`src/rtl/ram_pkg.sv`:
```
// Shared definitions for the byte-enable dual-port RAM family: state encoding,
// read-during-write mode constants and a byte-count helper.
package ram_pkg;

  localparam logic [0:0] ST_CLEAR = 1'b0;
  localparam logic [0:0] ST_READY = 1'b1;

  localparam int RDW_OLD = 0;
  localparam int RDW_NEW = 1;

  function automatic int byteCount(input int width);
    return width / 8;
  endfunction

endpackage

```
`src/rtl/ram_rd_pipe.sv`:
```
// Depth-N data+valid register pipeline with synchronous flush; data only
// advances alongside a valid so each stage holds its last word between reads.
module ram_rd_pipe #(
  parameter int WIDTH  = 8,
  parameter int STAGES = 1
) (
  input  logic             clk,
  input  logic             flush_i,
  input  logic             valid_i,
  input  logic [WIDTH-1:0] data_i,
  output logic             valid_o,
  output logic [WIDTH-1:0] data_o
);

  if (STAGES < 1) begin : gBadStages
    $error("ram_rd_pipe: STAGES must be at least 1");
  end

  logic [STAGES-1:0] valid_q;
  logic [WIDTH-1:0]  data_q [STAGES];

  always_ff @(posedge clk) begin
    if (flush_i) begin
      valid_q <= '0;
      for (int i = 0; i < STAGES; i++) begin
        data_q[i] <= '0;
      end
    end else begin
      valid_q[0] <= valid_i;
      if (valid_i) begin
        data_q[0] <= data_i;
      end
      for (int i = 1; i < STAGES; i++) begin
        valid_q[i] <= valid_q[i-1];
        if (valid_q[i-1]) begin
          data_q[i] <= data_q[i-1];
        end
      end
    end
  end

  assign valid_o = valid_q[STAGES-1];
  assign data_o  = data_q[STAGES-1];

endmodule

```
`src/rtl/ram_dp_be.sv`:
```
// Simple-dual-port RAM with per-byte write enables, 1/2-cycle read latency,
// selectable read-during-write result and a post-reset clear engine.
module ram_dp_be
  import ram_pkg::*;
#(
  parameter int                    DATA_WIDTH     = 8,
  parameter int                    ADDR_WIDTH     = 8,
  parameter int                    DEPTH          = 256,
  parameter int                    READ_LATENCY   = 1,
  parameter int                    RDW_MODE       = 0,
  parameter int                    CLEAR_ON_RESET = 1,
  parameter logic [DATA_WIDTH-1:0] INIT_VALUE     = '0
) (
  input  logic                    clk,
  input  logic                    rst,
  input  logic                    wr_en,
  input  logic [ADDR_WIDTH-1:0]   wr_addr,
  input  logic [DATA_WIDTH/8-1:0] wr_be,
  input  logic [DATA_WIDTH-1:0]   wr_data,
  input  logic                    rd_en,
  input  logic [ADDR_WIDTH-1:0]   rd_addr,
  output logic [DATA_WIDTH-1:0]   rd_data,
  output logic                    rd_valid,
  output logic                    busy
);

  localparam int NBYTES = byteCount(DATA_WIDTH);
  localparam int IDX_W  = (DEPTH > 1) ? $clog2(DEPTH) : 1;
  localparam logic [ADDR_WIDTH:0] DEPTH_EXT = (ADDR_WIDTH+1)'(DEPTH);
  localparam logic [IDX_W-1:0]    LAST_IDX  = IDX_W'(DEPTH - 1);

  if (DATA_WIDTH < 8 || (DATA_WIDTH % 8) != 0) begin : gBadWidth
    $error("ram_dp_be: DATA_WIDTH must be a non-zero multiple of 8");
  end
  if (READ_LATENCY != 1 && READ_LATENCY != 2) begin : gBadLatency
    $error("ram_dp_be: READ_LATENCY must be 1 or 2");
  end
  if (DEPTH < 1 || DEPTH > (1 << ADDR_WIDTH)) begin : gBadDepth
    $error("ram_dp_be: DEPTH must be between 1 and 2**ADDR_WIDTH");
  end

  logic [DATA_WIDTH-1:0] mem [DEPTH];

  logic [0:0]            state_q, state_d;
  logic [IDX_W-1:0]      cnt_q, cnt_d;
  logic [DATA_WIDTH-1:0] rdData_q, rdData_d;
  logic                  rdValid_q, rdValid_d;

  logic                  ready, wrInRange, rdInRange, wrFire, rdFire, collide;
  logic [IDX_W-1:0]      wrIdx, rdIdx;
  logic [DATA_WIDTH-1:0] oldWord, mergedWord, rdWord;

  // Requests are only honoured in READY and never on a reset edge.
  assign ready     = (state_q == ST_READY) && !rst;
  assign busy      = (state_q == ST_CLEAR);
  assign wrInRange = {1'b0, wr_addr} < DEPTH_EXT;
  assign rdInRange = {1'b0, rd_addr} < DEPTH_EXT;
  assign wrIdx     = wr_addr[IDX_W-1:0];
  assign rdIdx     = rd_addr[IDX_W-1:0];
  assign wrFire    = ready && wr_en && wrInRange;
  assign rdFire    = ready && rd_en;
  assign collide   = wrFire && rdInRange && (wr_addr == rd_addr);
  assign oldWord   = rdInRange ? mem[rdIdx] : '0;

  always_comb begin
    mergedWord = oldWord;
    for (int i = 0; i < NBYTES; i++) begin
      if (wr_be[i]) begin
        mergedWord[8*i +: 8] = wr_data[8*i +: 8];
      end
    end
  end

  assign rdWord = (collide && RDW_MODE == RDW_NEW) ? mergedWord : oldWord;

  always_comb begin
    state_d = state_q;
    cnt_d   = cnt_q;
    if (state_q == ST_CLEAR) begin
      cnt_d = cnt_q + IDX_W'(1);
      if (cnt_q == LAST_IDX) begin
        state_d = ST_READY;
        cnt_d   = '0;
      end
    end
  end

  assign rdData_d  = rdFire ? rdWord : rdData_q;
  assign rdValid_d = rdFire;

  always_ff @(posedge clk) begin
    if (rst) begin
      state_q   <= (CLEAR_ON_RESET != 0) ? ST_CLEAR : ST_READY;
      cnt_q     <= '0;
      rdData_q  <= '0;
      rdValid_q <= 1'b0;
    end else begin
      state_q   <= state_d;
      cnt_q     <= cnt_d;
      rdData_q  <= rdData_d;
      rdValid_q <= rdValid_d;
    end
  end

  // The array has no reset; the clear engine is the only way to initialise it.
  always_ff @(posedge clk) begin
    if (!rst && state_q == ST_CLEAR) begin
      mem[cnt_q] <= INIT_VALUE;
    end else if (wrFire) begin
      for (int i = 0; i < NBYTES; i++) begin
        if (wr_be[i]) begin
          mem[wrIdx][8*i +: 8] <= wr_data[8*i +: 8];
        end
      end
    end
  end

  if (READ_LATENCY == 2) begin : gLat2
    ram_rd_pipe #(
      .WIDTH  (DATA_WIDTH),
      .STAGES (1)
    ) uRdPipe (
      .clk     (clk),
      .flush_i (rst),
      .valid_i (rdValid_q),
      .data_i  (rdData_q),
      .valid_o (rd_valid),
      .data_o  (rd_data)
    );
  end else begin : gLat1
    assign rd_valid = rdValid_q;
    assign rd_data  = rdData_q;
  end

endmodule

```
`config.mk`:
```
export PLATFORM = ihp-sg13g2
export DESIGN_NAME = ram_dp_be
export DESIGN_NICKNAME = d
export VERILOG_FILES = /design/src/rtl/ram_pkg.sv /design/src/rtl/ram_rd_pipe.sv /design/src/rtl/ram_dp_be.sv
export SDC_FILE = /design/constraint.sdc
export NUM_CORES = 2
export LEC_CHECK = 0
export ABC_AREA = 1
export BUFFER_PORTS_ARGS = -buffer_cell sg13g2_buf_2
export CORE_AREA = 20 20 561 779
export CTS_CLUSTER_DIAMETER = 50
export DETAILED_ROUTE_END_ITERATION = 10
export DIE_AREA = 0 0 581 799
export GPL_TIMING_DRIVEN = 0
export HOLD_SLACK_MARGIN = 0.03
export PLACE_DENSITY = 0.64
export SLEW_MARGIN = 20
export SYNTH_ARGS = -nofsm -noshare
export SYNTH_HDL_FRONTEND = slang
export SYNTH_SLANG_ARGS = --single-unit
```
`constraint.sdc`:
```
create_clock -name clk -period 2.33 [get_ports clk]
set_clock_uncertainty 0.2 [all_clocks]
set_input_delay 0.466 -clock clk [delete_from_list [all_inputs] [get_ports clk]]
set_output_delay 0.466 -clock clk [all_outputs]
set_load 0.05 [all_outputs]
```
Word-level counts from Yosys, hierarchy flattened
Memory sizes are Yosys's and may differ from the RTL's. A register that Yosys moved wholly into a read port is not among the register bits.
Cells that the tools add are included.
Word-level totals
  logic and storage cells: 25
  memories: 1
  register bits after elaboration: 10
  output and inout bits: 10
  input port bits: 29
  RAM bits: 2048
Cells by class
  equality and inequality tests: 1
  add/subtract/negate cells: 1
  mux-type cells: 12
  reductions and logical operators: 6
  bitwise logic cells: 1
Memory list
  mem: words 256, width 8, read ports 1, clocked after memory_dff 1, write ports 1, line ram_dp_be.sv:42  | logic [DATA_WIDTH-1:0] mem [DEPTH];
Operators with widths (number)
  $mux W8: 3
  $mux W1: 9
  $add A8 B1 Y8 const B: 1
  $eq A8 B8 Y1 const B: 1
  $reduce_or A8 Y1: 1
  $logic_and A1 B1 Y1: 4
  $logic_not A1 Y1: 1
  $not A1 Y1: 1

Depth between registers and ports, before layout
  depth in word-level cells: 8
  depth in mapped cells: 18
  depth with buffers taken out: 15

Worst setup path before layout
Ideal clock, no wire load.
  path type: input port to flip-flop
  start: input rst
  end: memory mem[244][7]
  setup slack: 309 ps
  path buffers: 8
  stages: 16
  library setup time: 130 ps
  data required time: 2000 ps
  arrival time: 1691 ps
  path through: buf_16 inv_8 nand4_1 buf_4 buf_16 a21o_2 buf_8 inv_8 nand2_2 nor2_2 buf_8 buf_16 nand2_2 buf_8 buf_16 o21ai_1
Between the ends
  longest elaborated chain between the ends: 8
  elaborated cells between the ends (all ways): 13
  classes of those cells: mux (8); reduce/logical (5)
Ends and longest elaborated chain
  from (decl): line ram_dp_be.sv:15  | input logic rst,
  $logic_not A1 Y1 (*): line ram_dp_be.sv:54, ram_dp_be.sv:107
  $logic_and A1 B1 Y1: line ram_dp_be.sv:54  | assign ready = (state_q == ST_READY) && !rst;
  $logic_and A1 B1 Y1: line ram_dp_be.sv:60  | assign wrFire = ready && wr_en && wrInRange;
  $mux W1: line ram_dp_be.sv:109  | end else if (wrFire) begin
  $mux W1: line ram_dp_be.sv:107  | if (!rst && state_q == ST_CLEAR) begin
  $mux W1 (implied by the code): line ram_dp_be.sv:112  | mem[wrIdx][8*i +: 8] <= wr_data[8*i +: 8];
  $reduce_or A8 Y1 (no line)
  $mux W8 (no line) / $mux W1 (equally long branches)
  to (decl): line ram_dp_be.sv:42
Mark *: on every way between the ends. The rest lies on a longest branch, timed or not.

==> key figures <==
Outcome
  – Outcome: finished, violations left
  – Failing checks: fanout limit, setup timing

Placement
  – Cells after DPL: ~15k
  – Detailed placer's ending HPWL: 886000 um
  – Port bufs: 30
  – GP Congestion: ~0.7

Power
  – Leakage power: approximately 11000 nW
  – Net Sw Frac: between 20% and 30%
  – Pwr dens: 353 mW/mm^2
  – Part of the power in registers: 49.7%
  – Net Switching: just under 0.02 W
  – Internal: about 0.077 W
  – Clock power frac: a little over two fifths
  – VDD IR max: roughly 30000 uV
  – Comb pwr share: under 10%

STA
  – RSZ-0062 raised after global routing: true
  – Max-slew violations: 0
  – Finish-stage setup viols: around 1.9k
  – Highest clock rate: 321 MHz
  – Hold Slack: around 0.085 ns
  – Final worst-path cycle share: 134%
  – Final hold viol count: 0
  – Clock period minus worst slack: roughly 3.1 ns
  – Number of max-fanout violations in the final report: 36
  – Worst-margin pin slew: slightly above 0.7 ns
  – Slew margin rel.: a little under three quarters
  – Setup WS post-layout: -0.782 ns

Synth
  – Mapped Avg Cell Area: about 17 sq um
  – Seq cells post-synth: ~2.1k
  – Netlist cell types: 27
  – Mapped Cells: 12.3k
  – Cell taking the most area after synthesis: dfrbpq_1
  – Synth warn: 1
  – Area contributors post-synth: dfrbpq_1 (50%), o21ai_1 (10%), nand2_1 (10%), nand3_1 (5.7%), buf_16 (5.5%)
  – Synth top area share: between 40% and 50%
  – Post-synthesis sequential area ratio: a little under 50%
  – Mapped cell area: just over 0.2 sq mm
  – Top_reg_cell synth: dfrbpq_1
  – Count leader, synth: nand2_1
  – Top cells by count, synth: nand2_1 (2846), o21ai_1 (2318), dfrbpq_1 (2066)

Detailed routing
  – Final WL: 1140000 um
  – DRC Markers: 0
  – ANT nets after route: 0
  – DRT iter0 DRCs: 25.9k
  – DR vias: roughly 130k
  – Pre-Repair DR Iteration Count: 11
  – Detailed-route wire length per cell: ~68 um
  – Routed vias/inst: ~7.7

Worst setup path
  – Worst Path Required: around 2.5 ns
  – Max FO, Critical Path: 8
  – Arr. time, crit path: around 3.3 ns
  – CP Capture Type: flip-flop
  – FF-to-FF path depth: 15
  – Setup CP Type: input port to flip-flop
  – Startpoint types: input port

Cells and area
  – Fin nets: about 16k
  – P&R area growth vs syn: 34.9%
  – Share of layout cells above drive strength 1: between 10% and 20%
  – Finished Layout Cells: 16.8k

Hold path
  – WHS Path Cells: 2
  – Hold crit path type: flip-flop to flip-flop

Clocking
  – Longest Clk Path Bufs: 4
  – CTS clk-pin slew, worst paths: approximately 0.02 ns
  – CTS HTree Levels: 6
  – CTS tree: done
  – Clock sinks: ~2.1k
  – Inserted Clock Buffers: 384
  – Worst skew pair latency: approximately 0.48 ns
  – CTS root buffer: buf_16

GRT
  – All-Layer GR Usage: slightly below 30%
  – First-pass GRT wire length: roughly 1400000 um
  – Vias in the first global route: approximately 100k
  – Largest net degree at the start of global routing: 9
  – GR Overflow Total: 0
  – Antenna violations before repair: 87

Flow run
  – Max-Cap Viols: 0

Floorplan
  – Io pins: 39
  – Die area: approximately 0.46 sq mm
  – Die X: just under 600 um
  – Well Taps: 0
  – Num rows: 200
  – Floorplan core area: just over 0.4 sq mm
  – Initial Util: around 50%
  – Vert. Die Dim: about 800 um
[per-layer routing]
| layer | up-vias | GRT usage [%] | wire length, um |
|---|---|---|---|
| Metal5 | - | 1.71 | 60200 |
| Metal4 | 5123 | 22.0 | 314000 |
| Metal3 | 15900 | 40.6 | 390000 |
| Metal2 | 59600 | 58.3 | 371000 |
| Metal1 | 48700 | - | - |
[per-stage QoR]
stage / setup TNS (ns) / util (%) / setup WS, ns / cell area (sq um) / power (W)
floorplan: 0 / - / 0.309 / 218000 / 0.0507
global placement: -347.29 / 53.5 / -1.65 / 219000 / 0.0537
detailed placement: -2833.23 / 55.2 / -3.78 / 226000 / 0.0546
CTS: -321.23 / 61.8 / -0.452 / 252000 / 0.0943
global route: -259.00 / 67.1 / -0.386 / 274000 / 0.0968
finish: -229.19 / 67.2 / -0.782 / 275000 / 0.0968
[worst max-delay path, stage by stage]
cell     delay [ns]
buf_2          0.27
inv_1          0.14
buf_1          0.29
buf_8          0.21
buf_2          0.20
buf_2          0.31
nand3_1        0.51
nand3_1        0.16
nand3_1        0.36
nand2_2        0.19
nand2_2        0.09
nand2_2        0.04
[repair_timing]
action	4_1_cts	5_1_grt
endpoints found under the setup margin	2056	1986
pin swaps	108	307
endpoints found under the hold margin	2	0
gates resized for setup	1139	1604
setup buffers	26	747
hold buffers	1	0
cloned	0	0
[cell families after synthesis]
kind of cell	synth area share, %
compound gates	12.1
buf+inv	14.8
flops	49.7
other cells	0.00357
simple gates	23.4
[sequential cells by signal (all words and copies together), names as in the netlist]
register  cells
rd_valid      1
state_q       1
cnt_q         8
mem        2048
rd_data       8
[final timing paths]
| check | slack, ns | startpoint | end |
|---|---|---|---|
| min | 0.08 | mem[157][7]$_DFFE_PP_ | mem[157][7]$_DFFE_PP_ |
| max reg2reg | -0.26 | state_q$_SDFF_PP0_ | mem[135][1]$_DFFE_PP_ |
| min reg2reg | 0.08 | mem[157][7]$_DFFE_PP_ | mem[157][7]$_DFFE_PP_ |
| max | -0.78 | rd_addr[5] | rd_data[6]$_SDFFE_PP0P_ |
[final cells by class]
| cell class | count | area (sq um) |
|---|---|---|
| multi-input cells | 8449 | 72600 |
| plain buffers | 1289 | 30700 |
| repair buffers | 1734 | 31200 |
| tie cells | 2066 | 15000 |
| inverters | 474 | 2690 |
| diodes | 162 | 882 |
| fillers | 19200 | 134000 |
| clock inverters | 101 | 726 |
| flip-flops and latches | 2066 | 101000 |
| clock buffers | 450 | 19500 |
[placed cells by master, fill, tap and decap left out, drive strengths merged, types with 2 or more instances in the layout]
master,n
nand3b,188
nor3,60
nand3,1282
nor2b,8
antennanp,162
a21oi,367
nor2,325
inv,575
buf,3472
a21o,16
and2,2
nand2b,772
o21ai,2318
nand2,3109
tiehi,2066
dfrbpq,2066
[power groups by stage]
stage	Clock [W]	Sequential [W]	Combinational (W)
2_1_floorplan	0	0.0485	0.00220
3_3_place_gp	0	0.0485	0.00525
3_5_place_dp	0	0.0485	0.00619
4_1_cts	0.0396	0.0481	0.00664
5_1_grt	0.0410	0.0481	0.00771
6_report	0.0406	0.0481	0.00815
Power figures use the tool's default switching activity.
